--- src/rtl/debug_scan_sequencer.sv ---
// Purpose: walks the debug mux through the 21 SNN observables and streams each captured byte.
// Latency: start -> first m_valid in SETTLE_CYCLES+2 cycles; one beat per SETTLE_CYCLES+2 cycles unstalled.
// Backpressure: m_valid/m_data held until m_ready; next mux load waits for the handshake.
module debug_scan_sequencer #(
  parameter int SETTLE_CYCLES = 2,
  parameter int FCNT_W        = 16
) (
  input  logic              clk,
  input  logic              rst_n,
  input  logic              start,
  input  logic              stop,
  input  logic              continuous,
  output logic [7:0]        dbg_config_out,
  output logic              dbg_en,
  input  logic [7:0]        dbg_data_in,
  output logic [7:0]        m_data,
  output logic [4:0]        m_index,
  output logic              m_last,
  output logic              m_valid,
  input  logic              m_ready,
  output logic              busy,
  output logic [FCNT_W-1:0] frame_count
);

  typedef enum logic [1:0] {IDLE, LOAD, SETTLE, SEND} state_t;

  localparam logic [4:0]        LAST_IDX    = 5'd20;
  localparam logic [3:0]        SETTLE_LAST = 4'(SETTLE_CYCLES - 1);
  localparam logic [FCNT_W-1:0] FCNT_ONE    = {{(FCNT_W-1){1'b0}}, 1'b1};

  state_t            state, state_d;
  logic [4:0]        idx, idx_d;
  logic [3:0]        cnt, cnt_d;
  logic              stop_pend, stop_pend_d;
  logic [7:0]        cfg_d, data_d;
  logic              en_d, valid_d, last_d, busy_d;
  logic [4:0]        index_d;
  logic [FCNT_W-1:0] fcnt_d;
  logic              beat_last;
  logic [4:0]        next_idx;

  // Mux select code for each beat: membranes 0..17, then layer 1/2/3 spike vectors.
  function automatic logic [7:0] code_of(input logic [4:0] i);
    logic [7:0] c;
    c = 8'h00;
    if (i == 5'd0)       c = 8'h20;
    else if (i <= 5'd17) c = {3'b000, i};
    else if (i == 5'd18) c = 8'h1E;
    else if (i == 5'd19) c = 8'h00;
    else if (i == 5'd20) c = 8'h1F;
    return c;
  endfunction

  // Next-state and next-output logic; every output is produced as a register input.
  always_comb begin
    state_d     = state;
    idx_d       = idx;
    cnt_d       = cnt;
    stop_pend_d = stop_pend;
    cfg_d       = dbg_config_out;
    en_d        = 1'b0;
    data_d      = m_data;
    index_d     = m_index;
    last_d      = m_last;
    valid_d     = m_valid;
    fcnt_d      = frame_count;
    beat_last   = (idx == LAST_IDX);
    next_idx    = beat_last ? 5'd0 : idx + 5'd1;

    if (state != IDLE && stop) stop_pend_d = 1'b1;

    case (state)
      IDLE: begin
        if (start && !stop) begin
          state_d = LOAD;
          idx_d   = 5'd0;
          en_d    = 1'b1;
          cfg_d   = code_of(5'd0);
        end
      end
      LOAD: begin
        state_d = SETTLE;
        cnt_d   = 4'd0;
      end
      SETTLE: begin
        cnt_d = cnt + 4'd1;
        if (cnt == SETTLE_LAST) begin
          data_d  = dbg_data_in;
          index_d = idx;
          last_d  = beat_last;
          valid_d = 1'b1;
          state_d = SEND;
        end
      end
      SEND: begin
        if (m_valid && m_ready) begin
          valid_d = 1'b0;
          if (beat_last) fcnt_d = frame_count + FCNT_ONE;
          // A stop only ends the scan here, so an offered beat is never withdrawn.
          if (stop_pend || stop || (beat_last && !continuous)) begin
            state_d     = IDLE;
            stop_pend_d = 1'b0;
          end else begin
            state_d = LOAD;
            idx_d   = next_idx;
            en_d    = 1'b1;
            cfg_d   = code_of(next_idx);
          end
        end
      end
      default: state_d = IDLE;
    endcase

    busy_d = (state_d != IDLE);
  end

  // State and registered outputs; reset drops any beat in flight.
  always_ff @(posedge clk or negedge rst_n) begin
    if (!rst_n) begin
      state          <= IDLE;
      idx            <= 5'd0;
      cnt            <= 4'd0;
      stop_pend      <= 1'b0;
      dbg_config_out <= 8'h00;
      dbg_en         <= 1'b0;
      m_data         <= 8'h00;
      m_index        <= 5'd0;
      m_last         <= 1'b0;
      m_valid        <= 1'b0;
      busy           <= 1'b0;
      frame_count    <= '0;
    end else begin
      state          <= state_d;
      idx            <= idx_d;
      cnt            <= cnt_d;
      stop_pend      <= stop_pend_d;
      dbg_config_out <= cfg_d;
      dbg_en         <= en_d;
      m_data         <= data_d;
      m_index        <= index_d;
      m_last         <= last_d;
      m_valid        <= valid_d;
      busy           <= busy_d;
      frame_count    <= fcnt_d;
    end
  end

endmodule

--- config.mk ---
export PLATFORM = ihp-sg13g2
export DESIGN_NAME = debug_scan_sequencer
export DESIGN_NICKNAME = d
export VERILOG_FILES = /design/src/rtl/debug_scan_sequencer.sv
export SDC_FILE = /design/constraint.sdc
export NUM_CORES = 1
export LEC_CHECK = 0
export BUFFER_PORTS_ARGS = -buffer_cell sg13g2_buf_2
export CAP_MARGIN = 20
export CORE_UTILIZATION = 35
export DETAILED_ROUTE_END_ITERATION = 10
export PLACE_DENSITY = 0.64
export SYNTH_ARGS = -nofsm -noshare
export SYNTH_HDL_FRONTEND = slang
export SYNTH_SLANG_ARGS = --single-unit
--- constraint.sdc ---
create_clock -name clk -period 1.33 [get_ports clk]
set_input_delay 0.266 -clock clk [delete_from_list [all_inputs] [get_ports clk]]
set_output_delay 0.266 -clock clk [all_outputs]
set_load 0.01 [all_outputs]
# [After elaboration in Yosys (flattened, before gate mapping)]
# Index checks and enable logic that the tools add are counted.
[word_totals] register_bits=53 input_bits=14 output_inout_bits=41 wordCells=78
[op_classes] addsub=3 n_lt_le_gt_ge=1 eq_ne=12 muxes=31 reduce_logical=19
[op_table] operator="$mux W5" count=8
[op_table] operator="$mux W8" count=3
[op_table] operator="$eq A5 B5 Y1 const B" count=4
[op_table] operator="$add A16 B1 Y16 const B" count=1
[op_table] operator="$pmux W8 S2" count=1
[op_table] operator="$mux W1" count=10
[op_table] operator="$pmux W5 S2" count=1
[op_table] operator="$reduce_bool A2 Y1" count=5
[op_table] operator="$ne A2 B2 Y1 const B" count=4
[op_table] operator="$pmux W2 S4" count=1
[op_table] operator="$pmux W4 S2" count=1
[op_table] operator="$mux W2" count=3
[op_table] operator="$mux W6" count=1
[op_table] operator="$reduce_and A3 Y1" count=2
[op_table] operator="$add A5 B1 Y5 const B" count=1
[op_table] operator="$le A5 B5 Y1 const B" count=1
[op_table] operator="$logic_not A5 Y1" count=1
[op_table] operator="$add A4 B1 Y4 const B" count=1
[op_table] operator="$eq A2 B2 Y1 const B" count=2
[op_table] operator="$eq A4 B1 Y1 const B" count=1
[op_table] operator="$logic_and A1 B1 Y1" count=4
[op_table] operator="$pmux W1 S2" count=2
[op_table] operator="$reduce_and A4 Y1" count=1
[op_table] operator="$eq A2 B1 Y1 const B" count=1
[op_table] operator="other kinds (4)" count=6

# [Depth between registers and ports, before layout]
# Gate-level depths: netlist (run 1).
[depth] word_depth=11 ltp_mapped=7 ltp_nobuf=5

# [Least setup slack after synthesis (run 1)]
# Ideal clock, no wire load.
[synth_timing] path_kind="reg-to-reg" start="register state[1]" end="register frame_count[13]" setup_time_ns=0.124 arrival_ns=1.066 required_ns=1.206 slack_ns=0.140 path_stages_with_launch=7 n_path_buf=2 period_less_slack_ns=1.190 path_cell_list="dfrbpq_1 -> buf_16 -> nand4_1 -> nor4_2 -> buf_8 -> nand4_1 -> xnor2_1"
[synth_via] elab_chain_len=2
[synth_rtl] item="start: declaration" line="31" source="state_t state, state_d;"
[synth_rtl] item="start signal: assignment" line="133" source="state <= state_d;"
[synth_rtl] item="$eq A2 B2 Y1" line="72" source="case (state)"
[synth_rtl] item="$reduce_and A3 Y1 (no source line)"
[synth_rtl] item="end signal: assignment" line="144" source="frame_count <= fcnt_d;"
[synth_rtl] item="end: declaration" line="22" source="output logic [FCNT_W-1:0] frame_count"
# Every way passes these cells.
# A chain may end at the register's enable or synchronous reset.

# [Final worst setup path (run 1)]
[layout_timing] start="register idx[0]" end="register frame_count[15]"
[layout_via] elab_chain_len=2
[layout_rtl] item="start: declaration" line="32" source="logic [4:0] idx, idx_d;"
[layout_rtl] item="start signal: assignment" line="134" source="idx <= idx_d;"
[layout_rtl] item="$eq A5 B5 Y1" line="67" source="beat_last = (idx == LAST_IDX);"
[layout_rtl] item="$reduce_and A3 Y1 (no source line)"
# Every way passes these cells.

==> summary.md, run 1 <==
| Metric | Value |
|---|---|
| Status | complete, no violations |
| Routed length per instance | between 20 and 25 µm |
| Hold path endpoint | m_data[5]$_DFFE_PN0P_ |
| DR vias | about 1900 |
| Ys Warns | 1 |
| Total CTS buffers | 9 |
| Max stage delay on crit path | around 0.23 ns |
| Final Wtd Congestion | approximately 0.47 |
| First-pass GRT wire length | 12.7 mm |
| Layout Cells excl Fill | 329 |
| CP Capture Type | register |
| Worst-Margin Slew | 0.226 ns |
| Hold Path Depth | 2 |
| Die area | approximately 22000 µm² |
| ANT cells | 0 |
| # setup viols final | 0 |
| GRT Max-Usage Layer | Metal2 |
| Metal4 Usage GRT | 0% |
| I/O pin total | 55 |
| Final-report max-slew violation count | 0 |
| Reg-to-reg endpoint | frame_count[15]$_DFFE_PN0P_ |
| Die width | roughly 150 µm |
| Die height | 150 µm |
| Tapcells | 0 |
| Cells on worst reg2reg path | 5 |
| Sink Count | 51 |
| # port buffers | 52 |
| Clk slew on worst S/H paths | 0.05 ns |
| H-tree levels | 3 |
| Hold_sp | dbg_data_in[5] |
| Max Cap Violations | 0 |
| Clock network latency to the later pin of the worst-skew pair | 0.23 ns |
| Pleak | 476 nW |
| Final Skew | 0.00534 ns |
| GR Util Metal3 | 8.54% |
| ANT nets after route | 0 |
| All-Layer GR Usage | 5.05% |
| Row count | 29 |
| Final Hold Fails | 0 |
| DRT Wirelength | between 8 and 9 mm |
| Crit path cell chain | nand3b_1 > nor4_2 > buf_1 > nand4_1 > xnor2_1 |
| Crit path arrival time | between 1 and 1.5 ns |
| #FFs+latches synth | slightly above 50 |
| Most frequent cell after synthesis | dfrbpq_1 |
| Placed wire-length estimate | 6.26 mm |
| Number of global-route vias before repair | 2016 |
| Layout fillers | 773 |
| Top_reg_cell synth | dfrbpq_1 |
| GRT overflow | 0 |
| Worst setup SP type | register |
| Tightest Hold Check Type | in -> reg |
| Worst path slowest cell | dfrbpq_1 |
| Hold slack final | ~0.22 ns |
| Max_slew headroom | 91.0% |
| NumNets Final | 340 |
| DRC viols | 0 |
| Core area | 12500 µm² |
| Placed insts | 314 |
| Synth cell types | 33 |
| Ranking of synthesized cells by area | dfrbpq_1, mux2_1, xnor2_1, o21ai_1, nand2_1 |
| Syn Inst Count | between 200 and 250 |
| Initial antenna violation count | 0 |
| Flop2flop setup slack | 0.15 ns |
| Synth cell count leaders | dfrbpq_1, nand2_1, o21ai_1 |
| Share of cells above drive strength 1 | 21.0% |
| Largest net degree at the start of global routing | 9 |
| Synth Area per Inst | 18.7 µm² |
| Crit path max fanout | 6 |
| Setup TNS | 0 ns |
| Placed Area | 5130 µm² |
| Fin crit period | 1.18 ns |
| Worst R2R Start | idx[0]$_DFFE_PN0P_ |
| Maximum clock frequency | 850 MHz |
| Clock Path Buffers | 2 |
| Layout overhead on the synthesized area | 14.9% |
| Synth area leader | dfrbpq_1 |
| WS Path Type | reg -> reg |
| Synth top area share | 54.2% |
| Sequential fraction of the synthesis area | 54.2% |
| CP required | roughly 1.4 ns |
| Drt pass-1 iters | 4 |
| Max-fanout violation count | 0 |
| Global Route Metal2 Usage | 12.0% |
| RSZ-0062 raised after global routing | false |
| Cell area after synthesis | 4610 µm² |
| CTS tree | done |
| Core Util, Final | 42.3% |
| DR iter-0 viols | 81 |
| Root Buffer | buf_4 |
| VDD IR-drop max | 0.00708 V |
| Final Cycle Share | 88.5% |
| Power Density | 849 nW/µm² |
| Drt via density | 5.84 |
| Final Cell Area | between 5000 and 6000 µm² |
| Initial Util | a little under two fifths |
==> worst max-delay path: cells and delay by family (launching register included) <==
kind | cells | cell delay (ns)
simple gates | 3 | 0.55
flops | 1 | 0.23
buf+inv | 1 | 0.17
xor+xnor | 1 | 0.11
==> routing by layer <==
| metal | part of all wire, % | vias up | wire length, µm |
|---|---|---|---|
| Metal1 | - | 1049 | - |
| Metal2 | 52 | 849 | 4180 |
| Metal3 | 47 | 23 | 3760 |
| Metal4 | 1.3 | 0 | 107 |
| Metal5 | 0 | - | 0 |
==> registers in the layout, summed over array words and instances (netlist names) <==
register        count
stop_pend           1
m_index             5
dbg_en              1
dbg_config_out      6
m_valid             1
m_data              8
frame_count        16
state               2
cnt                 4
idx                 5
busy                1
m_last              1
==> cells in the final DEF, fill, tap and decap left out, types with 4 or more instances in the layout <==
cell and instances:
a21o_1 4, nand3_1 9, nand2b_1 7, buf_2 55, o21ai_1 21, buf_4 10, nor2b_1 6, nand4_1 11
buf_1 28, xnor2_1 14, dfrbpq_1 51, nor4_1 4, a21oi_1 9, or2_1 5, inv_1 13, nor2_1 10
nand2_1 23, mux2_1 20, and2_1 5
==> report_power, final <==
group	internal, mW	switching [mW]
Combinational	0.593	0.598
Clock	0.261	0.325
Sequential	2.57	0.153
==> per-stage QoR <==
step                power [mW]  worst slack [ns]
CTS                       4.54            0.0983
detailed placement        3.95            0.0408
floorplan                 3.59             0.140
global placement          3.93            0.0858
global route              4.76            0.0495
finish                    4.50             0.153
==> cell families (layout without fill, tap and decap cells) <==
group,Yosys count,count (layout),share of synthesized area (%)
and+or+nand+nor,94,94,18.9
muxes,20,20,7.87
DFF,51,51,54.2
AOI/OAI and AO/OA,37,37,7.79
buffers and inverters,26,108,5.78
other,1,2,0.157
xor gates and xnor gates,17,17,5.35
==> worst max-delay path by stage <==
stage | from | cells past startpoint | endpoint | slack, ns
after global routing | idx[0]$_DFFE_PN0P_ | 5 | frame_count[10]$_DFFE_PN0P_ | 0.05
after detailed placement | m_ready | 6 | frame_count[15]$_DFFE_PN0P_ | 0.04
after CTS | state[0]$_DFF_PN0_ | 5 | frame_count[15]$_DFFE_PN0P_ | 0.1
final | idx[0]$_DFFE_PN0P_ | 5 | frame_count[15]$_DFFE_PN0P_ | 0.15
after floorplan | state[1]$_DFF_PN0_ | 6 | frame_count[13]$_DFFE_PN0P_ | 0.14
after global placement | m_ready | 6 | frame_count[15]$_DFFE_PN0P_ | 0.09
==> cell type report <==
type / count / area, µm² / area share (%)
Clock buffer: 9 / 131 / 2.46
Clock inverter: 5 / 27.2 / 0.513
Inverter: 9 / 50.8 / 0.958
Multi-Input combinational cell: 168 / 1840 / 34.7
Sequential cell: 51 / 2500 / 47.1
Tie cell: 2 / 14.5 / 0.274
Timing Repair Buffer: 85 / 740 / 14.0
==> timing repair <==
action	4_1_cts	5_1_grt
hold buffers	0	0
endpoints found under the hold margin	0	0
setup endpoints to repair	0	3
setup buffers	0	1
gates resized for setup	0	0
(Power assumes the default switching activity.)
==> inputs of run 2 (changes only) <==
--- a/config.mk
+++ b/config.mk
@@ -8,6 +8,7 @@
 export BUFFER_PORTS_ARGS = -buffer_cell sg13g2_buf_2
 export CAP_MARGIN = 20
 export CORE_UTILIZATION = 35
+export CTS_BUF_LIST = sg13g2_buf_8
 export DETAILED_ROUTE_END_ITERATION = 10
 export PLACE_DENSITY = 0.64
 export SYNTH_ARGS = -nofsm -noshare
==> summary.md, run 2 (synthesis gave the netlist of run 1 again) <==
| Metric | Value |
|---|---|
| CTS tree | done |
| DR iter-0 viols | 80 (-1.2%) |
| Top Registers | frame_count (16), m_data (8), dbg_config_out (6) |
| Worst setup SP type | register |
| Tapcells | 0 (unchanged) |
| Clock network latency to the later pin of the worst-skew pair | 0.17 ns (-0.06 ns) |
| Worst-Margin Slew | 0.217 ns (-0.00840 ns) |
| Final setup margin | 0.159 ns (+0.00635 ns) |
| Layout Cells excl Fill | 329 (unchanged) |
| CP Capture Type | register |
| Max Cap Violations | 0 (unchanged) |
| DRT Wirelength | 8.05 mm (+0.15%) |
| All-Layer GR Usage | 5.06% (about the same) |
| Hold slack final | 0.281 ns (+0.0569 ns) |
| Sink Count | 51 (unchanged) |
| Power Density | 892 nW/µm² (+5.1%) |
| Setup TNS | 0 ns (unchanged) |
| Initial Util | 36.8% (unchanged) |
| Final Skew | 0.00258 ns (-0.00276 ns) |
| Final Wtd Congestion | 0.469 (unchanged) |
| Drt via density | 5.82 (-0.36%) |
| H-tree levels | 3 (unchanged) |
| DRC viols | 0 (unchanged) |
| Routed length per instance | 24.5 µm (+0.15%) |
| I/O pin total | 55 (unchanged) |
| RSZ-0062 raised after global routing | false |
| Initial antenna violation count | 0 (unchanged) |
| Core area | 12500 µm² (unchanged) |
| Leading cell type in the layout, fill and taps excluded | buf_2 |
| Placed insts | 314 (unchanged) |
| Pre-CTS WS | 0.0408 ns (unchanged) |
| ANT cells | 0 (unchanged) |
| Number of global-route vias before repair | 2014 (-0.099%) |
| Status | complete, no violations |
| Max-fanout violation count | 0 (unchanged) |
| ANT nets after route | 0 (unchanged) |
| Crit path max fanout | 8 (+2) |
| Final Hold Fails | 0 (unchanged) |
| Tightest Hold Check Type | reg -> reg |
| Commonest non-fill, non-tap cells in the layout | buf_2, dfrbpq_1, buf_1, nand2_1, o21ai_1 |
| Pleak | 475 nW (-0.33%) |
| Final Cycle Share | 88.0% (-0.48 points) |
| Placed wire-length estimate | 6.26 mm (unchanged) |
| Die area | 22400 µm² (unchanged) |
| # port buffers | 52 (unchanged) |
| CP required | 1.38 ns (-0.06 ns) |
| Total CTS buffers | 9 (unchanged) |
| Crit path arrival time | 1.23 ns (-0.06 ns) |
| DR vias | 1914 (-0.36%) |
| Die width | 150 µm (unchanged) |
| # setup viols final | 0 (unchanged) |
| Root Buffer | buf_8 |
| VDD IR-drop max | 0.00710 V (+0.26%) |
| Core Util, Final | 43.0% (+0.65 points) |
| Clk slew on worst S/H paths | 0.03 ns (-0.02 ns) |
| Layout fillers | 765 (-1.0%) |
| Final-report max-slew violation count | 0 (unchanged) |
| NumNets Final | 340 (unchanged) |
| Share of cells above drive strength 1 | 21.0% (unchanged) |
| Clock Path Buffers | 2 (unchanged) |
| Fin crit period | 1.17 ns (-0.00635 ns) |
| Die height | 150 µm (unchanged) |
| First-pass GRT wire length | 12.7 mm (about the same) |
| Number of flip-flops under the largest register name | 16 (unchanged) |
| Row count | 29 (unchanged) |
| WS Path Type | reg -> reg |
| Layout overhead on the synthesized area | 16.7% |
| Drt pass-1 iters | 6 (+2) |
| GRT overflow | 0 (unchanged) |
| Largest net degree at the start of global routing | 9 (unchanged) |
| Reg with most FFs | frame_count |
| Max_slew headroom | 91.3% (+0.33 points) |
| Maximum clock frequency | 854 MHz (+0.54%) |
## run 2: cell type report
cell class,instances,area [µm²],area share (%)
Sequential cell,51,2500,46.4
Multi-Input combinational cell,168,1840,34.2
Inverter,9,50.8,0.944
Clock inverter,5,27.2,0.506
Timing Repair Buffer,85,740,13.8
Tie cell,2,14.5,0.270
Clock buffer,9,212,3.94
## run 2: metrics by stage
| step | cell area, µm² | total power [mW] |
|---|---|---|
| 4_1_cts | 5370 | 4.84 |
| 5_1_grt | 5380 | 5.07 |
| 3_5_place_dp | 5130 | 3.95 |
| 2_1_floorplan | 4620 | 3.59 |
| 6_report | 5380 | 4.80 |
| 3_3_place_gp | 5130 | 3.93 |
## run 2: path summary, 6_finish.rpt
check | startpoint | end | slack (ns) | depth (start not counted)
max reg2reg | state[0]$_DFF_PN0_ | frame_count[15]$_DFFE_PN0P_ | 0.16 | 6
min in group asynchronous | rst_n | m_index[4]$_DFFE_PN0P_ | 0.35 | 1
min | frame_count[15]$_DFFE_PN0P_ | frame_count[15]$_DFFE_PN0P_ | 0.28 | 1
max in group asynchronous | rst_n | frame_count[11]$_DFFE_PN0P_ | 0.62 | 3
max | state[0]$_DFF_PN0_ | frame_count[15]$_DFFE_PN0P_ | 0.16 | 6
min reg2reg | frame_count[15]$_DFFE_PN0P_ | frame_count[15]$_DFFE_PN0P_ | 0.28 | 1
## run 2: critical path: stages, from the launching register on
cell and delay [ns]:
dfrbpq_1 0.26, nand4_1 0.15, buf_4 0.11, nor4_2 0.09, buf_1 0.17, nand4_1 0.17
xnor2_1 0.12
## run 2: timing repair
action | CTS | global route
resized for setup | 0 | 0
hold buffers | 0 | 0
setup buffers | 0 | 1
endpoints found under the setup margin | 0 | 3
## run 2: per-layer routing
metal	wire, µm	track usage [%]	part of all wire, %	vias up
Metal1	-	-	-	1049
Metal3	3710	8.54	46	23
Metal4	85	0	1.1	0
Metal2	4250	12.0	53	842
Metal5	0	0	0	-
## run 2: where the power goes
group | total [mW] | internal, mW | switching (mW)
registers | 2.73 | 2.58 | 0.152
logic | 1.19 | 0.593 | 0.597
clock network | 0.878 | 0.509 | 0.369
==> inputs of run 3 (changes only) <==
--- a/config.mk
+++ b/config.mk
@@ -10,7 +10,9 @@
 export CORE_UTILIZATION = 35
 export CTS_BUF_LIST = sg13g2_buf_8
 export DETAILED_ROUTE_END_ITERATION = 10
+export MAX_ROUTING_LAYER = Metal4
 export PLACE_DENSITY = 0.64
+export SETUP_SLACK_MARGIN = 0.2
 export SYNTH_ARGS = -nofsm -noshare
 export SYNTH_HDL_FRONTEND = slang
 export SYNTH_SLANG_ARGS = --single-unit
==> summary.md, run 3 (synthesis gave the netlist of run 1 again) <==
| Metric | Value |
|---|---|
| Status | complete, no violations |
| Max-fanout violation count | 0 (unchanged) |
| Reg power frac | 56.5% (-0.4 points) |
| Cells on worst reg2reg path | 6 (unchanged) |
| Total CTS buffers | 9 (unchanged) |
| Final Wtd Congestion | 0.572 (+22%) |
| # setup viols final | 0 (unchanged) |
| Tightest Hold Check Type | reg -> reg |
| NumNets Final | 345 (+1.5%) |
| Layout overhead on the synthesized area | 18.5% |
| Max_slew headroom | 88.8% (-2.5 points) |
| Setup TNS | 0 ns (unchanged) |
| DR vias | 1964 (+2.6%) |
| Placed wire-length estimate | 6.28 mm (+0.32%) |
| Crit path arrival time | 1.14 ns (-0.09 ns) |
| Die height | 150 µm (unchanged) |
| Net Sw Power | 1.12 mW (+0.61%) |
| Root Buffer | buf_8 |
| GRT overflow | 0 (unchanged) |
| Tapcells | 0 (unchanged) |
| All-Layer GR Usage | 7.02% (+2.0 points) |
| ANT nets after route | 0 (unchanged) |
| I/O pin total | 55 (unchanged) |
| CP required | 1.39 ns (about the same) |
| CTS tree | done |
| Number of flip-flops under the largest register name | 16 (unchanged) |
| Net Sw Frac | 23.2% (-0.086 points) |
| Initial antenna violation count | 0 (unchanged) |
| Final-report max-slew violation count | 0 (unchanged) |
| Final Skew | 0.00601 ns (+0.00343 ns) |
| RSZ-0062 raised after global routing | true |
| Core area | 12500 µm² (unchanged) |
| VDD IR-drop max | 0.00522 V (-27%) |
| Max stage delay on crit path | 0.22 ns (-0.04 ns) |
| Number of global-route vias before repair | 2003 (-0.55%) |
| Die area | 22400 µm² (unchanged) |
| Row count | 29 (unchanged) |
| Initial Util | 36.8% (unchanged) |
| Metal2 Routed Length | 4.07 mm (-4.2%) |
| Maximum clock frequency | 922 MHz (+7.9%) |
| Worst path most repeated cell | buf_2 |
| Leading cell type in the layout, fill and taps excluded | buf_2 |
| Final Hold Fails | 0 (unchanged) |
| Reg-to-reg endpoint | m_index[3]$_DFFE_PN0P_ |
| Logic pwr share | 25.0% (+0.2 points) |
| ANT cells | 0 (unchanged) |
| Metal4 WL | 222 µm (+160%) |
| DR iter-0 viols | 128 (+60%) |
| Drt via density | 5.85 (+0.47%) |
| CP Capture Type | register |
| Clock Path Buffers | 2 (unchanged) |
| Pre-CTS WS | 0.105 ns (+0.0645 ns) |
| Drt pass-1 iters | 4 (-2) |
| Clock network latency to the later pin of the worst-skew pair | 0.18 ns (about the same) |
| Commonest non-fill, non-tap cells in the layout | buf_2, dfrbpq_1, buf_1, nand2_1, o21ai_1 |
| H-tree levels | 3 (unchanged) |
| DRC viols | 0 (unchanged) |
| Flop2flop setup slack | 0.25 ns (+0.09 ns) |
| Share of cells above drive strength 1 | 24.7% (+3.7 points) |
| Crit path max fanout | 7 (-1) |
| Die width | 150 µm (unchanged) |
| Routed length per instance | 24.1 µm (-1.5%) |
| Top Registers | frame_count (16), m_data (8), dbg_config_out (6) |
| Core Util, Final | 43.7% (+0.67 points) |
| Pleak | 471 nW (-0.74%) |
| Sink Count | 51 (unchanged) |
| Clock power frac | 18.5% (+0.2 points) |
| Final setup margin | 0.246 ns (+0.0861 ns) |
| First-pass GRT wire length | 12.8 mm (+0.40%) |
| Worst R2R Start | state[1]$_DFF_PN0_ |
| Worst path slowest cell | dfrbpq_2 |
| Clk slew on worst S/H paths | 0.03 ns (about the same) |
| CP Launch Point | state[1]$_DFF_PN0_ |
| Tot Pwr | 4.85 mW (+0.98%) |
| Worst-Margin Slew | 0.280 ns (+0.0625 ns) |
| Hold slack final | 0.279 ns (-0.00206 ns) |
| Fin crit period | 1.08 ns (-0.0861 ns) |
| Worst setup SP type | register |
| Crit path cell chain | buf_1 > nand2_1 > nand2b_1 > buf_2 > buf_2 > mux2_1 |
| Wire length on Metal3 | 3.80 mm (+2.4%) |
| Worst Setup EP | m_index[3]$_DFFE_PN0P_ |
| Largest net degree at the start of global routing | 9 (unchanged) |
| Power Density | 887 nW/µm² (-0.56%) |
| WS Path Type | reg -> reg |
| DRT Wirelength | 8.10 mm (+0.62%) |
| # port buffers | 52 (unchanged) |
| Internal cell power | 3.72 mW (+1.1%) |
| Final Cycle Share | 81.5% (-6.5 points) |
| Max Cap Violations | 0 (unchanged) |
| Reg with most FFs | frame_count |
run 3: what timing repair did:
| action | CTS | global route |
|---|---|---|
| setup buffers | 0 | 4 |
| resized for setup | 0 | 9 |
| hold buffers | 0 | 0 |
| setup endpoints to repair | 0 | 34 |
run 3: worst min path at each step:
stage               cells past startpoint                          end                        start  slack (ns)
floorplan                               2          stop_pend$_DFF_PN0_          stop_pend$_DFF_PN0_        0.28
global placement                        1  frame_count[15]$_DFFE_PN0P_  frame_count[15]$_DFFE_PN0P_        0.27
detailed placement                      1  frame_count[15]$_DFFE_PN0P_  frame_count[15]$_DFFE_PN0P_        0.27
CTS                                     2        m_data[5]$_DFFE_PN0P_               dbg_data_in[5]        0.27
global route                            2        m_data[7]$_DFFE_PN0P_               dbg_data_in[7]        0.27
finish                                  1  frame_count[15]$_DFFE_PN0P_  frame_count[15]$_DFFE_PN0P_        0.28
run 3: layout make-up:
| cell class | count | area [µm²] |
|---|---|---|
| clock buffers | 9 | 212 |
| clock inverters | 7 | 38.1 |
| fillers | 764 | 7060 |
| inverters | 9 | 52.6 |
| multi-input cells | 168 | 1840 |
| flip-flops and latches | 51 | 2500 |
| tie cells | 2 | 14.5 |
| repair buffers | 90 | 802 |
run 3: power groups by stage:
| stage | clock network [mW] | registers (mW) | logic, mW |
|---|---|---|---|
| 4_1_cts | 0.922 | 2.74 | 1.21 |
| 2_1_floorplan | 0 | 2.77 | 0.823 |
| 3_3_place_gp | 0 | 2.76 | 1.18 |
| 5_1_grt | 0.985 | 2.78 | 1.36 |
| 3_5_place_dp | 0 | 2.76 | 1.20 |
| 6_report | 0.897 | 2.74 | 1.21 |
run 3: worst max-delay path: cells and delay by family, from the launching register on:
family                 cells  cell delay (ns)
buffers and inverters      3             0.38
AND/OR/NAND/NOR            2             0.23
flip-flops                 1             0.22
multiplexers               1             0.14
run 3: metrics by stage:
stage / instance area [µm²] / instances
3_3_place_gp: 5170 / 316
3_5_place_dp: 5170 / 316
5_1_grt: 5470 / 336
4_1_cts: 5420 / 332
2_1_floorplan: 4620 / 247
6_report: 5470 / 336
run 3: per-layer routing:
metal | vias to the layer above | global-route usage (%) | part of all wire [%]
Metal1 | 1062 | - | -
Metal2 | 864 | 12.6 | 50
Metal3 | 38 | 8.08 | 47
Metal4 | 0 | 0.123 | 2.7
Metal5 | - | - | 0
